**config.mk**
```make
export PLATFORM = asap7
export DESIGN_NAME = fixed_point_denormalize
export DESIGN_NICKNAME = d
export VERILOG_FILES = /design/src/rtl/fixed_point_pkg.sv /design/src/rtl/fixed_point_denormalize_stage.sv /design/src/rtl/fixed_point_denormalize.sv
export SDC_FILE = /design/constraint.sdc
export NUM_CORES = 1
export LEC_CHECK = 0
export ABC_AREA = 1
export BUFFER_PORTS_ARGS = -buffer_cell BUFx2_ASAP7_75t_R
export CAP_MARGIN = 25
export CORE_ASPECT_RATIO = 0.75
export CORE_MARGIN = 1
export CORE_UTILIZATION = 65
export CORNER = BC
export DETAILED_ROUTE_END_ITERATION = 8
export GPL_ROUTABILITY_DRIVEN = 0
export PLACE_DENSITY_LB_ADDON = 0.05
export SETUP_SLACK_MARGIN = 50.0
export SYNTH_ARGS = -nofsm -noshare
export SYNTH_HDL_FRONTEND = slang
export SYNTH_SLANG_ARGS = --single-unit
```
**constraint.sdc**
```tcl
# times in ps, capacitances in fF
create_clock -name clk -period 855 [get_ports clk]
set_clock_uncertainty 15 [all_clocks]
set_input_delay 0 -clock clk [delete_from_list [all_inputs] [get_ports clk]]
set_output_delay 0 -clock clk [all_outputs]
set_load 1 [all_outputs]
```
**src/rtl/fixed_point_pkg.sv**
```systemverilog
// Shared types and the per-stage shift rule for the fixed-point denormalize pipeline.
package fixed_point_pkg;

  // Widest data path the shift-rule helper supports; instances must keep N <= MaxN.
  localparam int unsigned MaxN = 256;
  localparam logic [MaxN-1:0] One = MaxN'(1);

  typedef struct packed {
    logic guard;
    logic sticky;
  } flags_t;

  // Guard/sticky update for a right shift by m (m >= 1); data is zero-extended to MaxN.
  function automatic flags_t shift_flags(input logic [MaxN-1:0] data,
                                         input logic            guard,
                                         input logic            sticky,
                                         input int unsigned     m);
    logic [MaxN-1:0] guard_bit;
    flags_t          r;
    guard_bit = One << (m - 1);
    r.guard   = |(data & guard_bit);
    r.sticky  = sticky | guard | (|(data & (guard_bit - One)));
    return r;
  endfunction

endpackage

```
**src/rtl/fixed_point_denormalize_stage.sv**
```systemverilog
// One log-shifter pipeline stage: conditional right shift by SHIFT with guard/sticky tracking.
module fixed_point_denormalize_stage
  import fixed_point_pkg::*;
#(
  parameter int unsigned N       = 32,
  parameter int unsigned SHIFT   = 1,
  parameter bit          RoundEn = 1'b0
) (
  input  logic                 clk_i,
  input  logic                 rst_i,
  input  logic                 valid_i,
  input  logic [N-1:0]         data_i,
  input  logic                 guard_i,
  input  logic                 sticky_i,
  input  logic [$clog2(N)-1:0] count_i,
  input  logic                 adv_next_i,
  output logic                 adv_o,
  output logic                 valid_o,
  output logic [N-1:0]         data_o,
  output logic                 guard_o,
  output logic                 sticky_o,
  output logic [$clog2(N)-1:0] count_o
);

  localparam int unsigned S   = $clog2(N);
  localparam int unsigned Bit = $clog2(SHIFT);

  typedef struct packed {
    logic [N-1:0] data;
    logic         guard;
    logic         sticky;
    logic [S-1:0] count;
  } payload_t;

  payload_t     stage_q, stage_d;
  logic         valid_q;
  logic [N-1:0] shifted;
  logic [N-1:0] data_d;
  flags_t       flags;

  always_comb begin
    shifted      = data_i;
    flags.guard  = guard_i;
    flags.sticky = sticky_i;
    if (count_i[Bit]) begin
      shifted = data_i >> SHIFT;
      flags   = shift_flags(MaxN'(data_i), guard_i, sticky_i, SHIFT);
    end
  end

  if (RoundEn) begin : g_round
    // Nearest-even; no overflow since any set guard implies a nonzero shift.
    logic round_up;
    assign round_up = flags.guard & (flags.sticky | shifted[0]);
    assign data_d   = shifted + N'(round_up);
  end else begin : g_trunc
    assign data_d = shifted;
  end

  always_comb begin
    stage_d.data   = data_d;
    stage_d.guard  = flags.guard;
    stage_d.sticky = flags.sticky;
    stage_d.count  = count_i;
  end

  assign adv_o = ~valid_q | adv_next_i;

  always_ff @(posedge clk_i or posedge rst_i) begin
    if (rst_i) begin
      valid_q <= 1'b0;
      stage_q <= '0;
    end else if (adv_o) begin
      valid_q <= valid_i;
      if (valid_i) begin
        stage_q <= stage_d;
      end
    end
  end

  assign valid_o  = valid_q;
  assign data_o   = stage_q.data;
  assign guard_o  = stage_q.guard;
  assign sticky_o = stage_q.sticky;
  assign count_o  = stage_q.count;

endmodule

```
**src/rtl/fixed_point_denormalize.sv**
```systemverilog
// Pipelined right-shift denormalizer with valid/ready on both ends.
// Define FIXED_POINT_DENORMALIZE_ROUND_EN to round the result to nearest-even.
module fixed_point_denormalize
  import fixed_point_pkg::*;
#(
  parameter int unsigned N = 32
) (
  input  logic                 clk,
  input  logic                 rst,
  input  logic                 in_valid,
  output logic                 in_ready,
  input  logic [N-1:0]         a,
  input  logic [$clog2(N)-1:0] count,
  output logic                 out_valid,
  input  logic                 out_ready,
  output logic [N-1:0]         c,
  output logic                 guard,
  output logic                 sticky
);

  localparam int unsigned S = $clog2(N);

`ifdef FIXED_POINT_DENORMALIZE_ROUND_EN
  localparam bit RoundEn = 1'b1;
`else
  localparam bit RoundEn = 1'b0;
`endif

  // Index k is the input of stage k; index S is the output of the last stage.
  logic [S:0]   stg_valid;
  logic [N-1:0] stg_data [S+1];
  logic [S:0]   stg_guard;
  logic [S:0]   stg_sticky;
  logic [S:0]   stg_adv;
  logic [S-1:0] stg_count [S];
  logic [S-1:0] count_last_unused;

  assign stg_valid[0]  = in_valid;
  assign stg_data[0]   = a;
  assign stg_guard[0]  = 1'b0;
  assign stg_sticky[0] = 1'b0;
  assign stg_count[0]  = count;
  assign stg_adv[S]    = out_ready;

  for (genvar k = 0; k < S; k++) begin : g_stage
    logic [S-1:0] count_out;

    fixed_point_denormalize_stage #(
      .N       (N),
      .SHIFT   (2 ** k),
      .RoundEn (RoundEn && (k == S - 1))
    ) u_stage (
      .clk_i      (clk),
      .rst_i      (rst),
      .valid_i    (stg_valid[k]),
      .data_i     (stg_data[k]),
      .guard_i    (stg_guard[k]),
      .sticky_i   (stg_sticky[k]),
      .count_i    (stg_count[k]),
      .adv_next_i (stg_adv[k+1]),
      .adv_o      (stg_adv[k]),
      .valid_o    (stg_valid[k+1]),
      .data_o     (stg_data[k+1]),
      .guard_o    (stg_guard[k+1]),
      .sticky_o   (stg_sticky[k+1]),
      .count_o    (count_out)
    );

    if (k < S - 1) begin : g_fwd
      assign stg_count[k+1] = count_out;
    end else begin : g_last
      assign count_last_unused = count_out;
    end
  end

  assign in_ready  = stg_adv[0];
  assign out_valid = stg_valid[S];
  assign c         = stg_data[S];
  assign guard     = stg_guard[S];
  assign sticky    = stg_sticky[S];

endmodule

```
==> impl_metrics.csv, run 1 <==
group,metric,value,unit
synthesis,yosys_warnings,1,
synthesis,synthTopCellsByCount,"AO21x1, DFFASRHQNx1, INVx1",
floorplan,die_h,15.1,um
synthesis,synth_most_common_cell,"AO21x1",
floorplan,core,227,sq um
critical_path,start_kind,"flip-flop",
timing,min_period,411,ps
timing,hold_viol_final,0,
timing,grt_setup_unrepaired,"no",
run_status,status,"complete, no violations",
timing,setup_tns,0,ps
detailed_routing,wl_m2,1030,um
detailed_routing,m4_length,332,um
floorplan,dieArea,296,sq um
grt,grt_pass1_wl,4940,um
pwr,power.density,7540,nW/um^2
clock_network,cts_root_buffer,"BUFx4",
timing,fmax,2430,MHz
layout,drive_above_1_share,0.315,
clock_network,clk_latency,66,ps
layout,final_area,183,sq um
synthesis,synth_area_leaders,"DFFASRHQNx1, AO21x1, NOR2x1, NAND2x1, INVx1",
place,place_inst,1388,
clock_network,cts.sinks,184,
detailed_routing,wl_per_cell,1.82,um
synthesis,ys_types,26,
critical_path,worstSetupEndpointType,"flip-flop",
critical_path,cp_max_fo,30,
detailed_routing,firstDrtPassIters,4,
synthesis,synth.largest_area_cell,"DFFASRHQNx1",
place,post-dp-hpwl,1840,um
critical_path,cp.required,889,ps
timing,period_share,0.481,
clock_network,h-tree-depth,4,
detailed_routing,ant_nets,0,
critical_path,crit_arrival,445,ps
clock_network,cts_buffer_depth,2,
detailed_routing,drtIter0Drc,378,
detailed_routing,vias_per_cell,6.69,
timing,worstMarginPinSlew,293,ps
run,drv_cap,0,
grt,grt_pass1_vias,10431,
synthesis,synth_seq_area_share,0.466,
grt,grt_start_max_net_pins,125,
synthesis,ys.flop_type,"DFFASRHQNx1",
synthesis,synth_seq_cells,184,
detailed_routing,vias,11057,
pwr,p_leak,87.4,nW
clock_network,cts_setup_buffers,0,
clock_network,cts_tree,"built",
hold_path,min_path_type,"in -> reg",
synthesis,syn_area,150,sq um
pwr,ir_drop,2.53,mV
synthesis,synth_area_per_cell,0.136,sq um
floorplan,start_util,0.660,
timing,setup_violations,0,
clock_network,cts-buffers-inserted,17,
floorplan,row_count,48,
critical_path,crit_type,"reg -> reg",
clock_network,cts_resized,0,
floorplan,chipWidth,19.5,um
pwr,power.total,1.38,mW
layout,synthToLayoutAreaGrowth,22.0,%
timing,slew-limit-headroom,0.0843,
clock_network,path_clk_slew,15,ps
grt,grt_use_total,0.129,
layout,nets,1585,
synthesis,synth_top_area_frac,0.466,
layout,antennaDiodeCount,0,
place,io_buffer_count,76,
place,dpl_cell_area,160,sq um
floorplan,ios,77,
grt,grt.overflow.total,0,
synthesis,synthCells,1098,
synthesis,async_flop_share,1.00,
layout,stdcell_count,1653,
timing,drv_slew,0,
detailed_routing,wirelength,3010,um
detailed_routing,m3_length,1570,um
clock_network,cts_hold_buffers,232,
detailed_routing,post-route-drc-count,0,
power breakdown:
part | internal (mW) | switching (mW) | leakage, nW
clock | 0.163 | 0.124 | 5.06
combinational | 0.271 | 0.272 | 61.3
sequential | 0.444 | 0.105 | 21.0
layout by cell type, fill, tap and decap left out, types with 3 or more instances in the layout:
cell type    netlist  final
AND2x2            37     37
AO21x1           185    185
NOR2x2             2      3
AND4x1             7      7
TIEHIx1            1    184
BUFx12             0      5
BUFx2             53    311
NOR2x1           126    125
OA21x2            65     65
AOI21x1            3      3
OAI21x1           55     55
DFFASRHQNx1      184    184
AOI211x1          17     17
NAND2x2           32     32
OR4x1              8      8
INVx4              0      4
AND3x1            28     28
BUFx3              7      7
NAND2x1          114    114
BUFx10             0     16
INVx1            156    155
path summary, 6_finish.rpt:
check	start	endpoint	slack, ps	cells past startpoint
worst max-delay path	g_stage[2].u_stage.valid_o	g_stage[2].u_stage.data_o[27]	444	6
worst min-delay path	out_ready	g_stage[3].u_stage.valid_o	2	8
worst max register to register	g_stage[2].u_stage.valid_o	g_stage[2].u_stage.data_o[27]	444	6
worst min register to register	g_stage[1].u_stage.count_o[4]	g_stage[2].u_stage.count_o[4]	23	1
max in group asynchronous	rst	g_stage[2].u_stage.data_o[25]	720	8
min in group asynchronous	rst	g_stage[1].u_stage.data_o[8]	6	8
flip-flops by register name, indices dropped and copies added, names as in the netlist:
| name | count |
|---|---|
| g_stage.u_stage.data_o | 160 |
| g_stage.u_stage.count_o | 10 |
| g_stage.u_stage.guard_o | 5 |
| g_stage.u_stage.valid_o | 5 |
| g_stage.u_stage.sticky_o | 4 |
critical path: stages (launching register included):
cell and delay (ps):
DFFASRHQNx1 69, INVx1 28, NAND3x2 26, NAND2x1 84
INVx1 106, NOR2x1 19, AO21x1 15
per-layer routing:
layer / global-route usage / vias to the layer above / share of wire
M2: 0.297 / 6030 / 0.34
M6: 0 / 0 / 0
M7: 0 / - / 0
M3: 0.273 / 767 / 0.52
M4: 0.0335 / 78 / 0.11
M1: - / 4182 / -
M5: 0.0261 / 0 / 0.026
area by class of cell:
cell class              count  area [sq um]
repair buffers            317          23.3
well taps                  96          2.80
flip-flops and latches    184          69.8
fillers                  1054          44.0
clock buffers              25          4.86
tie cells                 184          8.05
multi-input cells         682          66.4
inverters                 158          6.97
clock inverters             7         0.627
metrics by stage:
step	utilization	hold slack [ps]	setup WS [ps]
floorplan	-	-19.3	493
global placement	0.707	-3.34	475
detailed placement	0.707	-3.42	467
CTS	0.805	1.20	462
global route	0.806	2.30	433
finish	0.806	2.48	444
kinds of logic after synthesis:
kind of cell           share of synthesized area
AO/OA/AOI/OAI                              0.217
buffers and inverters                     0.0908
flip-flops                                 0.466
other                                   0.000292
AND/OR/NAND/NOR                            0.226
No activity file was read; power rests on OpenSTA's default activity.
==> run 2, diff against run 1 <==
ABC_AREA = 0   (was 1)
CORE_UTILIZATION = 61   (was 65)
clock period = 396 ps   (was 855 ps; I/O delays follow)
==> impl_metrics.csv, run 2 <==
group,metric,value,unit
timing,slew-limit-headroom,0.295,
synthesis,synthCells,958,
detailed_routing,wl_per_cell,1.91,um
detailed_routing,m4_length,368,um
critical_path,cp_max_fo,48,
pwr,power.total,2.68,mW
layout,final_cell_mix,"BUFx2, DFFASRHQNx1, TIEHIx1, INVx1, NAND2x1",
synthesis,ys.flop_type,"DFFASRHQNx1",
synthesis,synth_seq_area_share,0.515,
detailed_routing,ant_nets,0,
grt,grt_use_total,0.125,
critical_path,cp.buffers_inverters,2,
grt,grt_pass1_vias,9696,
synthesis,async_flop_share,1.00,
synthesis,synth_seq_cells,184,
critical_path,crit_arrival,349,ps
critical_path,worstSetupEndpointType,"flip-flop",
pwr,power.density,15800,nW/um^2
timing,fmax,3170,MHz
synthesis,synth_area_per_cell,0.142,sq um
floorplan,core,218,sq um
floorplan,start_util,0.622,
detailed_routing,vias_per_cell,7.00,
critical_path,slowest_delay,61,ps
detailed_routing,firstDrtPassIters,4,
floorplan,row_count,47,
detailed_routing,wirelength,2890,um
timing,setup_slack,80.9,ps
timing,period_share,0.796,
timing,grt_setup_unrepaired,"no",
floorplan,chipWidth,19.2,um
pwr,ir_drop,5.01,mV
detailed_routing,drtIter0Drc,333,
floorplan,dieArea,286,sq um
layout,largest_reg_flops,160,
timing,worstMarginPinSlew,226,ps
clock_network,path_clk_slew,14,ps
critical_path,crit_family,"compound AO/OA/AOI/OAI gates",
synthesis,synthTopCellsByCount,"DFFASRHQNx1, INVx1, NAND2x1",
grt,grt_pass1_wl,4660,um
place,io_buffer_count,76,
hold_path,min_path_type,"in -> reg",
layout,layout_commonest_cell,"BUFx2",
clock_network,cts_root_buffer,"BUFx4",
clock_network,h-tree-depth,4,
clock_network,cts_tree,"built",
detailed_routing,vias,10599,
clock_network,clk_latency,65,ps
synthesis,synth_top_area_frac,0.515,
clock_network,cts_buffer_depth,2,
synthesis,synth_most_common_cell,"DFFASRHQNx1",
critical_path,cp.required,430,ps
clock_network,cts-buffers-inserted,17,
layout,antennaDiodeCount,0,
layout,finalCoreUtilization,0.776,
run_status,status,"complete, no violations",
floorplan,ios,77,
pwr,p_leak,79.1,nW
synthesis,synth_area_leaders,"DFFASRHQNx1, OA211x2, NAND2x1, AO21x1, INVx1",
clock_network,cts.sinks,184,
critical_path,start_kind,"flip-flop",
place,post-dp-hpwl,1840,um
grt,grt.overflow.total,0,
timing,hold_viol_final,0,
timing,setup_violations,0,
floorplan,die_h,14.9,um
critical_path,crit_chain,"OR5x1 > OA21x2 > OA211x2 > BUFx2 > AOI21x1 > BUFx2",
synthesis,yosys_warnings,1,
layout,nets,1450,
layout,synthToLayoutAreaGrowth,24.8,%
timing,drv_slew,0,
detailed_routing,post-route-drc-count,0,
timing,whs,2.50,ps
detailed_routing,m3_length,1480,um
synthesis,syn_area,136,sq um
synthesis,synth.largest_area_cell,"DFFASRHQNx1",
timing,setup_tns,0,ps
layout,drive_above_1_share,0.351,
clock_network,cts_setup_buffers,0,
place,dp_slack,127,ps
layout,num-fill-cells,1050,
synthesis,ys_types,27,
detailed_routing,wl_m2,980,um
run,drv_cap,0,
timing,min_period,315,ps
critical_path,path_common_cell,"BUFx2",
critical_path,crit_type,"reg -> reg",
critical_path,crit_slowest_cell,"OA211x2",
grt,grt_start_max_net_pins,73,
clock_network,cts_resized,0,
## run 2: cells by family (layout without fill, tap and decap cells)
family | Yosys count | in the layout | synth area share
AO/OA/AOI/OAI | 318 | 318 | 0.246
AND/OR/NAND/NOR | 217 | 217 | 0.142
flip-flops | 184 | 184 | 0.515
buffers and inverters | 238 | 518 | 0.0964
other | 1 | 184 | 0.000323
## run 2: cell type report
| cell class | instances | area (sq um) | area share |
|---|---|---|---|
| Sequential cell | 184 | 69.8 | 0.412 |
| Multi-Input combinational cell | 535 | 52.7 | 0.312 |
| Timing Repair Buffer | 317 | 23.4 | 0.138 |
| Tie cell | 184 | 8.05 | 0.0476 |
| Inverter | 170 | 7.48 | 0.0442 |
| Clock buffer | 26 | 4.61 | 0.0272 |
| Tap cell | 94 | 2.74 | 0.0162 |
| Clock inverter | 5 | 0.423 | 0.00250 |
## run 2: timing repair
| item | CTS | global route |
|---|---|---|
| hold buffers | 228 | 1 |
| endpoints found under the setup margin | 0 | 0 |
| endpoints found under the hold margin | 193 | 1 |
## run 2: worst register-to-register path, delay by kind of cell (launching register included)
kind            cells  stage delay (ps)
compound gates      3              153
buf+inv             2               31
flops               1               60
simple gates        1               41
## run 2: final timing paths
check | startpoint | endpoint | slack, ps | cells past startpoint
max | g_stage[4].u_stage.valid_o | g_stage[0].u_stage.data_o[14] | 81 | 6
min | a[8] | g_stage[0].u_stage.data_o[7] | 3 | 9
max reg2reg | g_stage[4].u_stage.valid_o | g_stage[0].u_stage.data_o[14] | 81 | 6
min reg2reg | g_stage[4].u_stage.data_o[24] | g_stage[4].u_stage.data_o[24] | 23 | 1
max in group asynchronous | rst | g_stage[2].u_stage.data_o[18] | 231 | 9
min in group asynchronous | rst | g_stage[0].u_stage.data_o[3] | 5 | 8
## run 2: report_power, final
| part | switching, mW | internal [mW] | leakage [nW] |
|---|---|---|---|
| Combinational | 0.495 | 0.485 | 53.4 |
| Sequential | 0.177 | 0.940 | 21.2 |
| Clock | 0.259 | 0.324 | 4.57 |
| Total | 0.930 | 1.75 | 79.1 |
## run 2: metal layers
metal | GRT usage | vias to the layer above | share of wire
M1 | - | 3870 | -
M7 | 0 | - | 0
M6 | 0 | 0 | 0
M5 | 0.0262 | 0 | 0.022
M3 | 0.255 | 836 | 0.51
M4 | 0.0290 | 84 | 0.13
M2 | 0.305 | 5809 | 0.34
## run 2: per-stage QoR
| stage | instances | area [sq um] |
|---|---|---|
| global placement | 1255 | 147 |
| detailed placement | 1255 | 147 |
| finish | 1515 | 169 |
| floorplan | 1141 | 144 |
| global route | 1515 | 169 |
| CTS | 1514 | 169 |
==> run 3, diff against run 2 <==
CORE_UTILIZATION = 55   (was 61)
clock period = 261 ps   (was 396 ps; I/O delays follow)
==> impl_metrics.csv, run 3 (synthesis gave the netlist of run 2 again) <==
group,metric,value,unit
clock_network,cts_tree,"built",
layout,synthToLayoutAreaGrowth,29.4,%
clock_network,clk_latency,64,ps
detailed_routing,firstDrtPassIters,6,
critical_path,crit_type,"reg -> reg",
floorplan,start_util,0.555,
place,place_inst,1281,
layout,nets,1496,
critical_path,start_kind,"flip-flop",
timing,period_share,0.824,
run,drv_cap,0,
clock_network,cts.sinks,184,
critical_path,r2r_cells,5,
clock_network,path_clk_slew,13,ps
detailed_routing,wirelength,3200,um
layout,final_cell_mix,"BUFx2, DFFASRHQNx1, TIEHIx1, INVx1, NAND2x1",
grt,grt_use_total,0.124,
floorplan,core,244,sq um
floorplan,chipWidth,20.1,um
detailed_routing,vias,10786,
layout,drive_above_1_share,0.376,
timing,setup_violations,0,
clock_network,h-tree-depth,4,
critical_path,r2r_setup_slack,46,ps
clock_network,cts-buffers-inserted,17,
timing,slew-limit-headroom,0.395,
critical_path,cp_max_fo,15,
critical_path,r2r-start,"g_stage[2].u_stage.valid_o",
grt,grt.overflow.total,0,
critical_path,crit_arrival,248,ps
grt,grt-busiest-layer,"M2",
grt,grt_pass1_vias,10006,
grt,grt_pass1_wl,4990,um
pwr,ir_drop,7.43,mV
critical_path,r2r_end,"g_stage[0].u_stage.data_o[22]",
clock_network,cts_buffer_depth,2,
run_status,status,"complete, no violations",
grt,use_m4,0.0253,
place,io_buffer_count,76,
critical_path,worstSetupEndpointType,"flip-flop",
grt,grt_start_max_net_pins,54,
clock_network,cts_root_buffer,"BUFx4",
floorplan,row_count,50,
grt,grt_use_m3,0.256,
detailed_routing,wl_per_cell,2.04,um
floorplan,die_h,15.6,um
layout,largest_reg_flops,160,
pwr,power.density,23900,nW/um^2
timing,hold_viol_final,0,
floorplan,dieArea,314,sq um
detailed_routing,ant_nets,0,
timing,fmax,4650,MHz
grt,use_m2,0.297,
layout,stdcell_count,1568,
timing,setup_tns,0,ps
detailed_routing,post-route-drc-count,0,
hold_path,min_path_type,"in -> async",
timing,grt_setup_unrepaired,"yes",
floorplan,ios,77,
timing,min_period,215,ps
timing,drv_slew,0,
critical_path,cp.required,294,ps
detailed_routing,drtIter0Drc,330,
timing,worstMarginPinSlew,194,ps
detailed_routing,vias_per_cell,6.88,
layout,antennaDiodeCount,0,
pwr,p_leak,84.3,nW
layout,layout_commonest_cell,"BUFx2",
place,post-dp-hpwl,1980,um
run 3: cell types whose count changed in the layout (fill, tap and decap cells not counted), moves of 4 or more:
cell    change
BUFx8       +5
BUFx6f     +13
AO22x1      -4
BUFx3      +22
AO22x2      +4
run 3: per-layer routing:
| layer | wire, um | up-vias |
|---|---|---|
| M7 | 0 | - |
| M2 | 1140 | 5950 |
| M5 | 89 | 0 |
| M3 | 1620 | 787 |
| M6 | 0 | 0 |
| M1 | - | 3963 |
| M4 | 351 | 86 |
run 3: per-stage QoR:
stage	setup slack, ps	power [mW]	hold slack (ps)	utilization	cell area, sq um
3_3_place_gp	45.7	3.09	-1.34	0.615	150
4_1_cts	44.7	4.13	1.08	0.711	174
5_1_grt	43.2	4.31	4.71	0.718	175
2_1_floorplan	50.7	2.86	-19.4	-	144
6_report	46.0	4.19	0.862	0.718	175
3_5_place_dp	42.6	3.11	-1.19	0.615	150
run 3: how the worst max path moves through the flow:
stage / start / to / slack, ps / cells after the start
6_report: g_stage[2].u_stage.valid_o / g_stage[0].u_stage.data_o[22] / 46 / 5
3_5_place_dp: g_stage[2].u_stage.valid_o / g_stage[1].u_stage.data_o[9] / 43 / 5
5_1_grt: g_stage[2].u_stage.valid_o / g_stage[0].u_stage.data_o[22] / 43 / 5
4_1_cts: g_stage[3].u_stage.valid_o / in_ready / 45 / 4
2_1_floorplan: g_stage[4].u_stage.valid_o / g_stage[0].u_stage.data_o[11] / 51 / 8
3_3_place_gp: g_stage[2].u_stage.valid_o / g_stage[1].u_stage.data_o[11] / 46 / 5
run 3: area by class of cell:
cell class / count / area, sq um
clock buffers: 28 / 5.26
inverters: 170 / 7.48
flip-flops and latches: 184 / 69.8
multi-input cells: 536 / 53.1
fillers: 1246 / 68.8
clock inverters: 4 / 0.306
tie cells: 184 / 8.05
repair buffers: 362 / 28.5
well taps: 100 / 2.92
run 3: repair_timing:
action	CTS	global route
hold buffers	235	0
gates resized for setup	4	19
setup buffers	7	9
hold endpoints to repair	301	0
setup endpoints to repair	68	96
pin swaps	1	14
gates cloned	0	4
run 3: worst max-delay path: stages, from the launching register on:
cell,delay (ps)
DFFASRHQNx1,43
OR5x1,40
OA21x2,33
BUFx6f,25
OA211x2,29
AOI21x1,11
run 3: power breakdown:
group | internal [mW] | switching (mW) | total, mW | leakage [nW]
Combinational | 0.772 | 0.784 | 1.56 | 58.0
Clock | 0.558 | 0.390 | 0.948 | 5.10
Sequential | 1.43 | 0.257 | 1.68 | 21.2
Total | 2.76 | 1.43 | 4.19 | 84.3
